[config.mk]
export PLATFORM = ihp-sg13g2
export DESIGN_NAME = tile_match_engine_flat
export DESIGN_NICKNAME = d
export VERILOG_FILES = /design/src/rtl/tile_match_engine_if.sv /design/src/rtl/tile_match_engine.sv /design/src/flat_wrapper.sv
export SDC_FILE = /design/constraint.sdc
export NUM_CORES = 1
export LEC_CHECK = 0
export ABC_AREA = 0
export BUFFER_PORTS_ARGS = -buffer_cell sg13g2_buf_4
export CORE_ASPECT_RATIO = 1.75
export CORE_MARGIN = 25
export CORE_UTILIZATION = 48
export DETAILED_ROUTE_END_ITERATION = 10
export PLACE_DENSITY = 0.7
export SYNTH_ARGS = -nofsm -noshare
export SYNTH_HDL_FRONTEND = slang
export SYNTH_SLANG_ARGS = --single-unit
export TNS_END_PERCENT = 50
[constraint.sdc]
create_clock -name clk -period 3.2 [get_ports clk]
set_input_delay 0.64 -clock clk [delete_from_list [all_inputs] [get_ports clk]]
set_output_delay 0.64 -clock clk [all_outputs]
set_load 0.005 [all_outputs]
[src/rtl/tile_match_engine_if.sv]
// Board RAM port pair: the engine drives addresses and write strobes, the RAM returns read data.
interface tile_match_engine_if #(
  parameter int AW     = 4,
  parameter int DATA_W = 8
);
  logic [AW-1:0]     addrA, addrB;
  logic              weA, weB;
  logic [DATA_W-1:0] writeA, writeB, readA, readB;

  modport master (output addrA, addrB, weA, weB, writeA, writeB, input readA, readB);
  modport slave  (input addrA, addrB, weA, weB, writeA, writeB, output readA, readB);
endinterface

[src/rtl/tile_match_engine.sv]
// In-game controller for the tile-matching game: cursor moves, picks, reveal delay and pair resolve.
// RAM ops wait RD_LAT cycles after the address; write strobes are gated by quit in the write cycle.
module tile_match_engine #(
  parameter int ROWS          = 4,
  parameter int COLS          = 4,
  parameter int DATA_W        = 8,
  parameter int RD_LAT        = 2,
  parameter int REVEAL_CYCLES = 100000000,
  parameter int SCORE_W       = 8,
  parameter int WRAP          = 1,
  localparam int N            = ROWS * COLS,
  localparam int AW           = $clog2(N),
  localparam int PAIRS        = N / 2
) (
  input  logic               clk,
  input  logic               reset,
  input  logic               inGameOn,
  input  logic               userquit,
  input  logic               arrowUp,
  input  logic               arrowDown,
  input  logic               arrowL,
  input  logic               arrowR,
  input  logic               select,
  tile_match_engine_if.master ram,
  output logic [SCORE_W-1:0] score,
  output logic [AW-1:0]      matched,
  output logic               gameOver,
  output logic               busy,
  output logic [3:0]         state
);
  localparam int CW = $clog2(REVEAL_CYCLES + RD_LAT + 1);

  typedef enum logic [3:0] {
    IDLE = 4'd0, SELECT = 4'd1, MOVE_RD = 4'd2, MOVE_WR = 4'd3, PICK_RD = 4'd4,
    PICK_WR = 4'd5, REVEAL = 4'd6, RESOLVE = 4'd7, DONE = 4'd8
  } state_t;

  state_t            st;
  logic [AW-1:0]     cursor, addr_a, addr_b, loc1, loc2, mv_dst;
  logic [DATA_W-3:0] id1, id2;
  logic              first, quit, ids_eq, mv_go, we_a, we_b;
  logic [CW-1:0]     cnt;
  logic [4:0]        btn, btn_q, pulse;
  logic [DATA_W-1:0] wr_a, wr_b;
  int                cur_i, cur_row, cur_col;

  assign btn      = {select, arrowUp, arrowDown, arrowL, arrowR};
  assign pulse    = btn & ~btn_q;
  assign quit     = userquit | ~inGameOn;
  assign ids_eq   = (id1 == id2);
  assign state    = st;
  assign gameOver = (st == DONE);
  assign busy     = !((st == IDLE) || (st == SELECT) || (st == DONE));

  assign ram.addrA  = addr_a;
  assign ram.addrB  = addr_b;
  assign ram.weA    = we_a;
  assign ram.weB    = we_b;
  assign ram.writeA = wr_a;
  assign ram.writeB = wr_b;

  // Destination of an arrow press; mv_go stays low when the cursor is clamped at an edge.
  always_comb begin
    mv_go   = 1'b0;
    mv_dst  = cursor;
    cur_i   = int'(cursor);
    cur_row = cur_i / COLS;
    cur_col = cur_i % COLS;
    if (pulse[3]) begin
      if (cur_row != 0) begin mv_go = 1'b1; mv_dst = AW'(cur_i - COLS); end
      else if (WRAP != 0) begin mv_go = 1'b1; mv_dst = AW'((ROWS - 1) * COLS + cur_col); end
    end else if (pulse[2]) begin
      if (cur_row != ROWS - 1) begin mv_go = 1'b1; mv_dst = AW'(cur_i + COLS); end
      else if (WRAP != 0) begin mv_go = 1'b1; mv_dst = AW'(cur_col); end
    end else if (pulse[1]) begin
      if (cur_col != 0) begin mv_go = 1'b1; mv_dst = AW'(cur_i - 1); end
      else if (WRAP != 0) begin mv_go = 1'b1; mv_dst = AW'(cur_i + COLS - 1); end
    end else if (pulse[0]) begin
      if (cur_col != COLS - 1) begin mv_go = 1'b1; mv_dst = AW'(cur_i + 1); end
      else if (WRAP != 0) begin mv_go = 1'b1; mv_dst = AW'(cur_i - (COLS - 1)); end
    end
  end

  // Write data depends on the read data arriving in the write cycle itself.
  always_comb begin
    we_a = 1'b0;
    we_b = 1'b0;
    wr_a = '0;
    wr_b = '0;
    case (st)
      MOVE_WR: begin
        wr_a = ram.readA & ~DATA_W'(1);
        wr_b = ram.readB | DATA_W'(1);
        we_a = ~quit;
        we_b = ~quit;
      end
      PICK_WR: begin
        wr_a = ram.readA | DATA_W'(2);
        we_a = ~quit & ~ram.readA[1];
      end
      RESOLVE: begin
        wr_a = {id1, 1'b0, (loc1 == cursor)};
        wr_b = {id2, 1'b0, (loc2 == cursor)};
        we_a = ~quit & ~ids_eq;
        we_b = ~quit & ~ids_eq;
      end
      default: begin end
    endcase
  end

  always_ff @(posedge clk or posedge reset) begin
    if (reset) begin
      st      <= IDLE;
      cursor  <= '0;
      addr_a  <= '0;
      addr_b  <= '0;
      loc1    <= '0;
      loc2    <= '0;
      id1     <= '0;
      id2     <= '0;
      first   <= 1'b0;
      cnt     <= '0;
      btn_q   <= '0;
      score   <= '0;
      matched <= '0;
    end else begin
      btn_q <= btn;
      case (st)
        IDLE: begin
          cursor  <= '0;
          score   <= '0;
          matched <= '0;
          first   <= 1'b0;
          if (!quit) st <= SELECT;
        end
        SELECT: begin
          if (pulse[4]) begin
            addr_a <= cursor;
            cnt    <= CW'(RD_LAT - 1);
            st     <= PICK_RD;
          end else if (mv_go) begin
            addr_a <= cursor;
            addr_b <= mv_dst;
            cnt    <= CW'(RD_LAT - 1);
            st     <= MOVE_RD;
          end
        end
        MOVE_RD: if (cnt == '0) st <= MOVE_WR; else cnt <= cnt - CW'(1);
        MOVE_WR: begin
          cursor <= addr_b;
          st     <= SELECT;
        end
        PICK_RD: if (cnt == '0) st <= PICK_WR; else cnt <= cnt - CW'(1);
        PICK_WR: begin
          if (ram.readA[1]) begin
            st <= SELECT;
          end else if (!first) begin
            id1   <= ram.readA[DATA_W-1:2];
            loc1  <= addr_a;
            first <= 1'b1;
            st    <= SELECT;
          end else begin
            id2  <= ram.readA[DATA_W-1:2];
            loc2 <= addr_a;
            cnt  <= CW'(REVEAL_CYCLES - 1);
            st   <= REVEAL;
          end
        end
        REVEAL: begin
          if (cnt == '0) begin
            addr_a <= loc1;
            addr_b <= loc2;
            st     <= RESOLVE;
          end else begin
            cnt <= cnt - CW'(1);
          end
        end
        RESOLVE: begin
          if (score != '1) score <= score + SCORE_W'(1);
          first <= 1'b0;
          if (ids_eq) begin
            matched <= matched + AW'(1);
            st      <= (matched == AW'(PAIRS - 1)) ? DONE : SELECT;
          end else begin
            st <= SELECT;
          end
        end
        DONE:    if (quit) st <= IDLE;
        default: st <= IDLE;
      endcase
      // Abort wins over whatever the case above scheduled; IDLE then clears the game state.
      if (quit && (st != DONE)) st <= IDLE;
    end
  end
endmodule

[src/flat_wrapper.sv]
// flat-port wrapper written by rule: the top's interface ports become plain ports
module tile_match_engine_flat 
#(
  parameter int ROWS          = 4,
  parameter int COLS          = 4,
  parameter int DATA_W        = 8,
  parameter int RD_LAT        = 2,
  parameter int REVEAL_CYCLES = 100000000,
  parameter int SCORE_W       = 8,
  parameter int WRAP          = 1,
  localparam int N            = ROWS * COLS,
  localparam int AW           = $clog2(N),
  localparam int PAIRS        = N / 2
)
  (clk, reset, inGameOn, userquit, arrowUp, arrowDown, arrowL, arrowR, select, score, matched, gameOver, busy, state, ram_addrA, ram_addrB, ram_weA, ram_weB, ram_writeA, ram_writeB, ram_readA, ram_readB);
  tile_match_engine_if #(.AW(4), .DATA_W(DATA_W)) ram_i ();
  input  logic clk;
  input  logic reset;
  input  logic inGameOn;
  input  logic userquit;
  input  logic arrowUp;
  input  logic arrowDown;
  input  logic arrowL;
  input  logic arrowR;
  input  logic select;
  output logic [SCORE_W-1:0] score;
  output logic [AW-1:0] matched;
  output logic gameOver;
  output logic busy;
  output logic [3:0] state;
  output wire logic [$bits(ram_i.addrA)-1:0] ram_addrA;
  output wire logic [$bits(ram_i.addrB)-1:0] ram_addrB;
  output wire logic [$bits(ram_i.weA)-1:0] ram_weA;
  output wire logic [$bits(ram_i.weB)-1:0] ram_weB;
  output wire logic [$bits(ram_i.writeA)-1:0] ram_writeA;
  output wire logic [$bits(ram_i.writeB)-1:0] ram_writeB;
  input wire logic [$bits(ram_i.readA)-1:0] ram_readA;
  input wire logic [$bits(ram_i.readB)-1:0] ram_readB;
  assign ram_addrA = ram_i.addrA;
  assign ram_addrB = ram_i.addrB;
  assign ram_weA = ram_i.weA;
  assign ram_weB = ram_i.weB;
  assign ram_writeA = ram_i.writeA;
  assign ram_writeB = ram_i.writeB;
  assign ram_i.readA = ram_readA;
  assign ram_i.readB = ram_readB;
  tile_match_engine #(.ROWS(ROWS), .COLS(COLS), .DATA_W(DATA_W), .RD_LAT(RD_LAT), .REVEAL_CYCLES(REVEAL_CYCLES), .SCORE_W(SCORE_W), .WRAP(WRAP)) u_core (.clk(clk), .reset(reset), .inGameOn(inGameOn), .userquit(userquit), .arrowUp(arrowUp), .arrowDown(arrowDown), .arrowL(arrowL), .arrowR(arrowR), .select(select), .ram(ram_i), .score(score), .matched(matched), .gameOver(gameOver), .busy(busy), .state(state));
endmodule
## Word-level counts from Yosys, hierarchy flattened

Index checks and enable logic that the tools add are counted.

- $add $sub $neg: 10
- Multiply operators: 0
- Div/mod/pow operators: 0
- $lt $le $gt $ge: 0
- Eq/ne operators: 31
- Shift-type cells: 0
- Mux-type cells: 50
- Bitwise gates (word level): 10
- Reductions and logical operators: 24

Operators with widths:

| operator | number |
|---|---|
| 27-bit two-way mux | 5 |
| 4-bit two-way mux | 26 |
| 27-bit case mux with 3 select lines | 1 |
| 32-bit nonzero test | 2 |
| 4-bit case mux with 9 select lines | 1 |
| 4-bit case mux with 2 select lines | 4 |
| 8-bit case mux with 2 select lines | 2 |
| 27-bit zero test | 1 |
| 27-bit by 1-bit subtractor with 27-bit output, second input constant | 1 |
| 8-bit case mux with 3 select lines | 1 |
| 4-bit by 3-bit == test with 1-bit output, second input constant | 5 |
| 3-bit by 1-bit != test with 1-bit output, second input constant | 5 |
| 2-bit by 1-bit != test with 1-bit output, second input constant | 7 |
| 3-bit AND reduction | 3 |
| 4-bit by 1-bit adder with 4-bit output, second input constant | 2 |
| 8-bit by 1-bit adder with 8-bit output, second input constant | 1 |
| 4-bit by 2-bit == test with 1-bit output, second input constant | 2 |
| 4-bit == test | 2 |
| 8-bit two-way mux | 1 |
| 8-bit != test, second input constant | 1 |
| 2-bit nonzero test | 4 |
| 4-bit by 2-bit subtractor with 4-bit output, second input constant | 2 |
| 6-bit == test | 1 |
| 2-bit != test, second input constant | 3 |
| 29 further kinds | 42 |

- Flip-flop bits (word level): 81
- Latch bits: 0
- RAM bits: 0
- Bits in read-only memories: 0
- Memories: 0

## Depth between registers and ports, before layout

Gate-level depths: netlist (run 1).

- Depth in word-level cells: 10
- Gate-level depth with buffers: 11
- Gate-level depth less buffers: 6

## Worst setup path before layout (run 1)

No wires, ideal clock.

- Path type: input to register
- From: input arrowL
- To: register u_core.loc2[0]
- Setup time: 122 ps
- Arrival: 1605 ps
- Required time: 3078 ps
- Slack: 1474 ps
- Stages: 8
- Buffers on the path: 3
- Path through: nor2b_1 -> nor4_2 -> a221oi_1 -> buf_2 -> and2_1 -> buf_2 -> buf_4 -> mux2_1

RTL lines:

| element | RTL line | text |
|---|---|---|
| from (decl) | flat_wrapper.sv:23 | `input logic arrowL;` |
| to (signal assigned) | tile_match_engine.sv:164 | `loc2 <= addr_a;` |
| to (decl) | tile_match_engine.sv:39 | `logic [AW-1:0] cursor, addr_a, addr_b, loc1, loc2, mv_dst;` |

## Final worst setup path (run 1)

- From: register u_core.st[1], in the netlist u_core.state[1]
- To: output ram_writeA[2]

- Longest elaborated chain between the ends: 2
- Elaborated cells between the ends (all ways): 4

RTL lines:

| element | RTL line | text |
|---|---|---|
| from (decl) | tile_match_engine.sv:38 | `state_t st;` |
| from (signal assigned) | tile_match_engine.sv:183 | `st <= (matched == AW'(PAIRS - 1)) ? DONE : SELECT;` |
| 4-bit by 3-bit == test with 1-bit output or 4-bit by 2-bit == test with 1-bit output (tied branches) | tile_match_engine.sv:90 | `case (st)` |
| 8-bit case mux with 3 select lines * | tile_match_engine.sv:90 |  |
| to (decl) | flat_wrapper.sv:35 | `output wire logic [$bits(ram_i.writeA)-1:0] ram_writeA;` |

Mark *: on every way between the ends. The rest lies on a longest branch, timed or not.

==> out/metrics.cfg, run 1 <==
[outcome]
status = complete, but fails checks
violations = fanout limit

[global_route]
antenna_found_initial = 0
grt_pass1_vias = 3904
globalRoute.totalOverflow = 0
maximum_number_of_pins_on_one_net_before_global_route_repair = 17
grt_first_pass_wirelength_um = 27500
grtUsageTotal_pct = 7.38

[finish]
final.fill_count = 873
core_occupancy_in_the_finished_layout_pct = 59.0
nNetsFinal = 603
syn_to_final_growth_pct = 19.3
antenna_cells_inserted = 0
fraction_of_final_layout_cells_sized_beyond_drive_strength_1_pct = 15.9

[cts]
tritoncts.num_buffers = 17
htree_num_levels = 4
ctsHoldBuffers = 0
clockRootBuffer = buf_8
cts_sinks = 81
cts_max_path_buffers = 2
cts_tree = done
worst_setup_hold_path_clk_slew_ns = 0.03
source_to_sink_clock_delay_at_the_later_pin_of_the_worst_skew_pair_ns = 0.30
cts_setup_buffers = 0
postCtsResizedCells = 0

[timing]
setup_viol = 0
tightest_slew_ns = 0.430
maxClockFrequency_mhz = 451
setup_total_negative_slack_ns = 0
post-route-period-util_pct = 69.2
report.final.slew_viol_count = 0
final.setup_skew_ns = 0.00399
whs_ns = 0.309
relSlewSlack_pct = 82.9
final_hold_viol_count = 0
drv_fanout = 1
period_minus_slack_ns = 2.22
setup_repair_after_global_routing_missed_its_margin = no

[worst_setup_path]
critical-path-max-stage-delay_ns = 0.32
critPathSlowestCell = nor2_1
critical_path_required_ns = 2.56
timing.reg2reg.setup_slack_ns = 1.40
worst_path_dominant_cell_family = simple AND/OR/NAND/NOR gates
crit_cells = 6
critPathKind = reg -> out
worst_path_most_repeated_cell = nand2b_1
critical_path.max_fanout = 8
critical_path.cell_chain = nand2b_1 -> nor2_1 -> nand2b_1 -> a22oi_1 -> inv_1 -> buf_4
worst_path_buf_inv = 2
worstSetupStartpointType = flop
arrival_ns = 1.58
ff2ff_path_depth = 6
critical_path.endpoint_type = output pin

[worst_hold_path]
worstHoldPathCells = 2
hold_class = reg -> reg

[floorplan]
dieHeight_um = 224
floorplan.io_pins = 69
rows = 45
core_region_area_um2 = 16800
floorplan.die_area_um2 = 33500
starting_utilization_of_the_core_area_pct = 49.4
chipWidth_um = 150
tapCellCount = 0

[pwr]
power_per_cell_area_nw_per_um2 = 300
p_comb_share_pct = 9.1
power_report.internal_total_mw = 2.41
leakage_nw = 501
pwr-share-clk_pct = 37.2
power.net_switching_mw = 0.566
vdd_ir_drop_max_mv = 7.74
seq_power_share_pct = 53.6
power.total_mw = 2.98
switching_share_pct = 19.0

[yosys]
syn-instance-count = 497
synth.largest_area_cell = dfrbpq_1
synthesis.area_um2 = 8320
ys_top_cells_by_area = dfrbpq_1, mux2_1, o21ai_1
ffs_latches_synth = 81
post_synth.cell_area_avg_um2 = 16.7
seq_area_frac_synth_pct = 47.7
yosys_warnings = 1
mappedNetlistNets = 522
synthDominantCellAreaShare_pct = 47.7
netlist-cell-type-count = 34

[detailed_routing]
routed-wl-metal4_um = 903
number_of_optimization_iterations_in_the_first_detailed_route_pass = 4
wire_length_per_cell_um = 29.9
wire_length_reported_by_the_detailed_router_um = 17600
initialDrtViolationCount = 294
route.metal3.wl_um = 6880
highest_routed_metal_layer = Metal5
post_drt_via_cell_ratio = 6.70
routed-via-count = 3961
drc = 0
wl_metal2_um = 9850
antenna_left = 0

[place]
weighted_congestion_reported_at_the_end_of_routability_driven_placement = 0.563
port_buffers = 67
dp_hpwl_um = 13900

[flow_run]
max_cap_violation_count = 0

[metal layers]
metal	vias up	global-route usage, %
Metal5	-	0
Metal4	2	0
Metal3	131	9.94
Metal2	1868	20.7
Metal1	1960	-
[final timing paths]
kind | startpoint | to
max in group asynchronous | reset | u_core.loc1[3]$_DFFE_PP0P_
worst min register to register | u_core.ram.addrB[1]$_DFFE_PP0P_ | u_core.cursor[1]$_DFFE_PP0P_
min in group asynchronous | reset | u_core.id1[3]$_DFFE_PP0P_
worst max register to register | u_core.state[1]$_DFFE_PP0P_ | u_core.id1[3]$_DFFE_PP0P_
worst min-delay path | u_core.ram.addrB[1]$_DFFE_PP0P_ | u_core.cursor[1]$_DFFE_PP0P_
worst max-delay path | u_core.state[1]$_DFFE_PP0P_ | ram_writeA[2]
[power groups by stage]
stage               clock network (mW)  logic, mW  registers, mW
finish                            1.11      0.271           1.60
global route                      1.16      0.303           1.61
CTS                               1.12      0.273           1.59
detailed placement                   0      0.271           1.61
global placement                     0      0.264           1.60
floorplan                            0      0.214           1.58
[cell usage in the layout, fill, tap and decap left out, types with 15 or more instances in the layout]
master and n:
nor3_1 15, dfrbpq_1 81, inv_1 40, a22oi_1 19, a21oi_1 28, o21ai_1 38
nand2_1 44, mux2_1 34, buf_16 16, buf_1 30, nor2_1 47, buf_4 67
[worst register-to-register path, delay by kind of cell (launching register included)]
family / cells / stage delay, ns
buffers and inverters: 1 / 0.27
flip-flops: 1 / 0.24
multiplexers: 1 / 0.22
AND/OR/NAND/NOR: 4 / 0.96
[layout make-up]
class | count | area (µm²) | area share, %
inverter | 25 | 136 | 1.37
clock inverter | 15 | 81.6 | 0.823
clock buffer | 17 | 749 | 7.55
timing repair buffer | 97 | 1190 | 12.0
sequential | 81 | 3970 | 40.0
multi-input combinational | 356 | 3800 | 38.3
[state kept, by name, summed over array words and instances, names as in the netlist, 5 cells and up]
register      count
u_core.btn_q      5
u_core.id1        6
u_core.cnt       27
u_core.id2        6
u_core.score      8
[Yosys cell counts]
cell type and count:
a21oi_1 28, xnor2_1 14, or2_1 8, mux2_1 34, nand2_1 44, or3_1 2, a221oi_1 6, xor2_1 14
nand4_1 5, nor2_1 47, inv_1 25, nor2b_1 10, nand3b_1 2, nor3_1 15, nand3_1 10, nor3_2 3
a22oi_1 19, and4_1 4, buf_1 10, a21o_1 8, or4_1 4, o21ai_1 38, nor4_1 10, nand2b_2 2
and3_1 2, dfrbpq_1 81, and2_1 11, buf_4 9, buf_8 2, nand2_2 1, nand2b_1 11, buf_2 13
buf_16 1, nor4_2 4
[cells by family after synthesis]
family                    share of synthesized area, %
and+or+nand+nor                                   21.4
muxes                                             7.42
xor gates and xnor gates                          4.89
AOI/OAI and AO/OA                                 11.9
buffers and inverters                             6.61
DFF                                               47.7
[metrics by stage]
stage                     worst slack [ns]  area (µm²)  instances
after floorplan                      0.948        8320        497
after CTS                            0.967        9920        591
after detailed placement              1.11        9090        559
final                                0.984        9920        591
after global routing                 0.820        9920        591
after global placement                1.13        9090        559
Note: power is estimated with default switching activity, not from simulation.
==> run 2: changes to the inputs <==
--- a/config.mk
+++ b/config.mk
@@ -11,7 +11,7 @@
 export CORE_MARGIN = 25
 export CORE_UTILIZATION = 48
 export DETAILED_ROUTE_END_ITERATION = 10
-export PLACE_DENSITY = 0.7
+export PLACE_DENSITY = 0.72
 export SYNTH_ARGS = -nofsm -noshare
 export SYNTH_HDL_FRONTEND = slang
 export SYNTH_SLANG_ARGS = --single-unit
==> constraint.sdc (replaced) <==
create_clock -name clk -period 1.95 [get_ports clk]
set_input_delay 0.39 -clock clk [delete_from_list [all_inputs] [get_ports clk]]
set_output_delay 0.39 -clock clk [all_outputs]
set_load 0.005 [all_outputs]
==> out/metrics.cfg, run 2 (synthesized netlist as in run 1, its figures left out) <==
[worst_hold_path]
min_delay_worst_endpoint = u_core.btn_q[0]$_DFF_PP0_
worstHoldPathCells = 1
worst_hold_startpoint = arrowR
hold_class = in -> reg

[cts]
clockRootBuffer = buf_8
tritoncts.num_buffers = 17
cts_setup_buffers = 0
htree_num_levels = 4
source_to_sink_clock_delay_at_the_later_pin_of_the_worst_skew_pair_ns = 0.30
cts_max_path_buffers = 2
cts_sinks = 81
ctsHoldBuffers = 0
worst_setup_hold_path_clk_slew_ns = 0.03
cts_tree = done
postCtsResizedCells = 0

[timing]
final.setup_skew_ns = 0.00593
relSlewSlack_pct = 82.9
period_minus_slack_ns = 1.78
tightest_slew_ns = 0.428
setup_viol = 0
report.final.slew_viol_count = 0
maxClockFrequency_mhz = 563
post-route-period-util_pct = 91.1
final_hold_viol_count = 0
setup_repair_after_global_routing_missed_its_margin = no
drv_fanout = 1
setup_total_negative_slack_ns = 0

[place]
dp_hpwl_um = 13900
weighted_congestion_reported_at_the_end_of_routability_driven_placement = 0.564
post-place-cells = 567
port_buffers = 67

[outcome]
status = complete, but fails checks
violations = fanout limit

[worst_setup_path]
critical_path.cell_chain = nand2b_1 -> nor2_2 -> nand2b_2 -> a22oi_1 -> inv_1 -> buf_4
worstSetupStartpointType = flop
critPathSlowestCell = dfrbpq_1
critPathKind = reg -> out
worst_path_buf_inv = 2
critical-path-max-stage-delay_ns = 0.25
arrival_ns = 1.39
r2r-end = u_core.ram.addrA[3]$_DFFE_PP0P_
ff2ff_path_depth = 6
critical_path.max_fanout = 8
critical_path_required_ns = 1.56
worst_path_dominant_cell_family = simple AND/OR/NAND/NOR gates
r2r-start = u_core.cnt[9]$_DFFE_PP0P_
timing.reg2reg.setup_slack_ns = 0.31
critical_path.endpoint_type = output pin

[detailed_routing]
number_of_optimization_iterations_in_the_first_detailed_route_pass = 5
post_drt_via_cell_ratio = 6.70
drc = 0
routed-via-count = 4015
antenna_left = 0
wire_length_reported_by_the_detailed_router_um = 17600
initialDrtViolationCount = 258
wire_length_per_cell_um = 29.4

[finish]
fraction_of_final_layout_cells_sized_beyond_drive_strength_1_pct = 17.0
top_register = u_core.cnt
largestRegisters = u_core.cnt: 27 flops, u_core.score: 8 flops
largest_register_ff_count = 27
commonest_non_fill_non_tap_cells_in_the_layout = dfrbpq_1, buf_4, nor2_1
antenna_cells_inserted = 0
syn_to_final_growth_pct = 20.5
final_cells = 599
nNetsFinal = 611
final.fill_count = 852
most_common_library_cell_in_the_layout_ignoring_fill_and_taps = dfrbpq_1

[flow_run]
max_cap_violation_count = 0

[global_route]
grt_first_pass_wirelength_um = 26900
top_usage_layer = Metal2
grt_use_metal3_pct = 9.48
maximum_number_of_pins_on_one_net_before_global_route_repair = 17
global_route.usage.metal4_pct = 0.0536
grt_pass1_vias = 3807
grtUsageTotal_pct = 7.26
grtUsagemetal2_pct = 20.6
globalRoute.totalOverflow = 0
antenna_found_initial = 0

[floorplan]
floorplan.die_area_um2 = 33500
starting_utilization_of_the_core_area_pct = 49.4
chipWidth_um = 150
floorplan.io_pins = 69
core_region_area_um2 = 16800
tapCellCount = 0
rows = 45
dieHeight_um = 224

[pwr]
vdd_ir_drop_max_mv = 15.8
leakage_nw = 501
power_per_cell_area_nw_per_um2 = 487

[run 2: changes by cell type in the layout (fill, tap and decap cells not counted)]
| cell | change |
|---|---|
| buf_1 | +4 |
| buf_2 | +2 |
| buf_4 | +1 |
| buf_8 | +1 |
| inv_1 | -1 |
| inv_2 | +1 |
| nand2b_1 | -1 |
| nand2b_2 | +1 |
| nor2_1 | -2 |
| nor2_2 | +2 |
[run 2: worst max path at each step]
stage	startpoint	endpoint	cells after the start
after floorplan	arrowL	u_core.loc2[0]$_DFFE_PP0P_	8
after global placement	arrowL	u_core.loc2[0]$_DFFE_PP0P_	7
after detailed placement	arrowL	u_core.loc2[2]$_DFFE_PP0P_	7
after CTS	u_core.state[0]$_DFFE_PP0P_	ram_writeA[2]	6
after global routing	u_core.state[0]$_DFFE_PP0P_	ram_writeA[1]	5
final	u_core.state[0]$_DFFE_PP0P_	ram_writeA[2]	6
[run 2: cell type report]
type / count / area, µm² / share of cell area [%]
Clock buffer: 17 / 749 / 7.48
Clock inverter: 15 / 81.6 / 0.814
Inverter: 25 / 138 / 1.38
Multi-Input combinational cell: 356 / 3810 / 38.0
Sequential cell: 81 / 3970 / 39.6
Timing Repair Buffer: 105 / 1280 / 12.7
[run 2: metal layers]
layer / share of wire [%] / wire length (µm) / up-vias
Metal1: - / - / 1974
Metal4: 5.4 / 943 / 0
Metal3: 38 / 6760 / 131
Metal5: 0 / 0 / -
Metal2: 56 / 9900 / 1910
[run 2: metrics by stage]
stage	util (%)	hold WS, ns	power [mW]	instance area, µm²	setup WS [ns]
finish	59.6	0.184	4.88	10000	0.174
global route	59.6	0.151	5.03	10000	0.0240
CTS	59.5	0.165	4.91	10000	0.0108
detailed placement	54.6	0.301	3.09	9180	0.240
global placement	54.6	0.299	3.06	9180	0.260
floorplan	-	0.278	2.93	8320	0.474
[run 2: power breakdown]
part / internal (mW) / switching, mW / total, mW
sequential: 2.48 / 0.137 / 2.62
combinational: 0.228 / 0.227 / 0.454
clock: 1.25 / 0.561 / 1.81
==> run 3: changes to the inputs <==
--- a/config.mk
+++ b/config.mk
@@ -5,13 +5,13 @@
 export SDC_FILE = /design/constraint.sdc
 export NUM_CORES = 1
 export LEC_CHECK = 0
-export ABC_AREA = 0
+export ABC_AREA = 1
 export BUFFER_PORTS_ARGS = -buffer_cell sg13g2_buf_4
 export CORE_ASPECT_RATIO = 1.75
 export CORE_MARGIN = 25
 export CORE_UTILIZATION = 48
 export DETAILED_ROUTE_END_ITERATION = 10
-export PLACE_DENSITY = 0.72
+export PLACE_DENSITY = 0.73
 export SYNTH_ARGS = -nofsm -noshare
 export SYNTH_HDL_FRONTEND = slang
 export SYNTH_SLANG_ARGS = --single-unit
==> out/metrics.cfg, run 3 <==
[cts]
ctsHoldBuffers = 0
cts_max_path_buffers = 2
worst_setup_hold_path_clk_slew_ns = 0.03
tritoncts.num_buffers = 17
source_to_sink_clock_delay_at_the_later_pin_of_the_worst_skew_pair_ns = 0.30
htree_num_levels = 4
cts_tree = done
clockRootBuffer = buf_8
cts_sinks = 81

[yosys]
netlist-cell-type-count = 30
synth.largest_area_cell = dfrbpq_1
post_synth.cell_area_avg_um2 = 14.0
synthDominantCellAreaShare_pct = 48.3
mappedNetlistNets = 611
synth_commonest_cells = nand2_1, inv_1, dfrbpq_1, o21ai_1, nor2_1
ffs_latches_synth = 81
ys_top_cells_by_area = dfrbpq_1, nand2_1, o21ai_1
ys_dominant_reg_cell = dfrbpq_1
seq_area_frac_synth_pct = 48.3
synthesis.area_um2 = 8220
yosysMostFrequentCell = nand2_1
yosys_warnings = 1
syn-instance-count = 586

[timing]
final.setup_skew_ns = 0.0113
drv_fanout = 1
setup_viol = 0
final_hold_viol_count = 0
setup_repair_after_global_routing_missed_its_margin = yes
maxClockFrequency_mhz = 543
period_minus_slack_ns = 1.84
post-route-period-util_pct = 94.5
report.final.slew_viol_count = 0
tightest_slew_ns = 0.387
whs_ns = 0.186
setup_total_negative_slack_ns = 0
relSlewSlack_pct = 84.6

[outcome]
violations = fanout limit
status = complete, but fails checks

[place]
weighted_congestion_reported_at_the_end_of_routability_driven_placement = 0.546
post-place-cells = 686
dp_hpwl_um = 13900
port_buffers = 67

[detailed_routing]
number_of_optimization_iterations_in_the_first_detailed_route_pass = 6
initialDrtViolationCount = 300
routed-via-count = 4249
post_drt_via_cell_ratio = 5.92
wire_length_per_cell_um = 24.2
drc = 0
wire_length_reported_by_the_detailed_router_um = 17300
antenna_left = 0

[global_route]
globalRoute.totalOverflow = 0
antenna_found_initial = 0
grt_pass1_vias = 4036
grt_first_pass_wirelength_um = 26900
maximum_number_of_pins_on_one_net_before_global_route_repair = 17
grtUsageTotal_pct = 7.39

[pwr]
vdd_ir_drop_max_mv = 4.90
leakage_nw = 474
power_per_cell_area_nw_per_um2 = 549
power.total_mw = 5.58

[worst_hold_path]
hold_class = in -> reg
worst_hold_startpoint = arrowUp

[flow_run]
max_cap_violation_count = 0

[finish]
multi_input_comb_area_um2 = 3470
core_occupancy_in_the_finished_layout_pct = 60.7
fraction_of_final_layout_cells_sized_beyond_drive_strength_1_pct = 14.8
nNetsFinal = 730
largestRegisters = u_core.cnt: 27 flops, u_core.score: 8 flops
syn_to_final_growth_pct = 23.7
largest_register_ff_count = 27
final.fill_count = 907
commonest_non_fill_non_tap_cells_in_the_layout = nand2_1, inv_1, o21ai_1
seqCellArea_um2 = 3970
most_common_library_cell_in_the_layout_ignoring_fill_and_taps = nand2_1
antenna_cells_inserted = 0
final_cells = 718
top_register = u_core.cnt

[worst_setup_path]
critical_path.cell_chain = inv_1 -> nor2_1 -> inv_1 -> nor3_1 -> buf_2 -> o21ai_1 -> a21oi_1 -> nand3_1 -> o21ai_1 -> buf_4
critical_path.endpoint_type = output pin
critPathKind = reg -> out
crit_start = u_core.state[2]$_DFFE_PP0P_
critical-path-max-stage-delay_ns = 0.24
critPathSlowestCell = dfrbpq_1
r2r-start = u_core.cnt[0]$_DFFE_PP0P_
arrival_ns = 1.45
worstSetupStartpointType = flop
critical_path_required_ns = 1.56
critical_path.max_fanout = 6

[floorplan]
core_region_area_um2 = 16700
dieHeight_um = 223
chipWidth_um = 149
tapCellCount = 0
floorplan.die_area_um2 = 33200
floorplan.io_pins = 69
rows = 45
starting_utilization_of_the_core_area_pct = 49.1

==> run 3: cell count changes after synthesis, sizes merged, moves of 9 or more <==
| cell | delta |
|---|---|
| inv | +65 |
| a21oi | +19 |
| nor4 | -12 |
| mux2 | -33 |
| xor2 | -10 |
| nand2 | +73 |
| and2 | -9 |
| a22oi | -15 |
| buf | -14 |
| nand3 | +10 |
| o21ai | +43 |
==> run 3: worst max-delay path: cells and delay by family (launching register included) <==
family,cells,cell delay (ns)
DFF,1,0.24
buffers and inverters,4,0.42
AOI/OAI and AO/OA,3,0.25
and+or+nand+nor,3,0.25
==> run 3: power breakdown <==
part	internal, mW	switching, mW
Sequential	2.61	0.147
Combinational	0.419	0.591
Clock	1.25	0.561
==> run 3: final timing paths <==
kind / to / slack (ns) / depth (start not counted)
worst max-delay path: ram_writeB[0] / 0.11 / 10
worst min-delay path: u_core.btn_q[3]$_DFF_PP0_ / 0.19 / 1
worst max register to register: u_core.cnt[16]$_DFFE_PP0P_ / 0.14 / 13
worst min register to register: u_core.id1[2]$_DFFE_PP0P_ / 0.30 / 2
max in group asynchronous: u_core.cnt[12]$_DFFE_PP0P_ / 1.09 / 4
min in group asynchronous: u_core.cursor[1]$_DFFE_PP0P_ / 0.49 / 3
==> run 3: final cells by class <==
| type | instances | share of cell area [%] |
|---|---|---|
| clock buffer | 17 | 7.37 |
| inverter | 90 | 4.85 |
| timing repair buffer | 121 | 13.7 |
| sequential | 81 | 39.1 |
| clock inverter | 15 | 0.803 |
| multi-input combinational | 394 | 34.2 |
==> run 3: repair_timing <==
action	CTS	global route
gates resized for setup	0	5
endpoints found under the setup margin	0	17
setup buffers	0	0
==> run 3: logic make-up after synthesis <==
family,share of synthesized area [%]
xor gates and xnor gates,3.18
DFF,48.3
and+or+nand+nor,23.1
buffers and inverters,9.47
muxes,0.221
AOI/OAI and AO/OA,15.8
==> run 3: metal layers <==
layer	track usage, %	vias to the layer above	wire [µm]
Metal4	0.266	5	789
Metal2	20.8	1913	9980
Metal3	9.85	119	6530
Metal5	0	-	36
Metal1	-	2212	-
==> run 3: per-stage QoR <==
step	instance area, µm²	setup WS, ns
after floorplan	8220	0.355
after global placement	9320	0.226
after detailed placement	9320	0.185
after CTS	10200	0.0229
after global routing	10200	-0.0382
final	10200	0.108
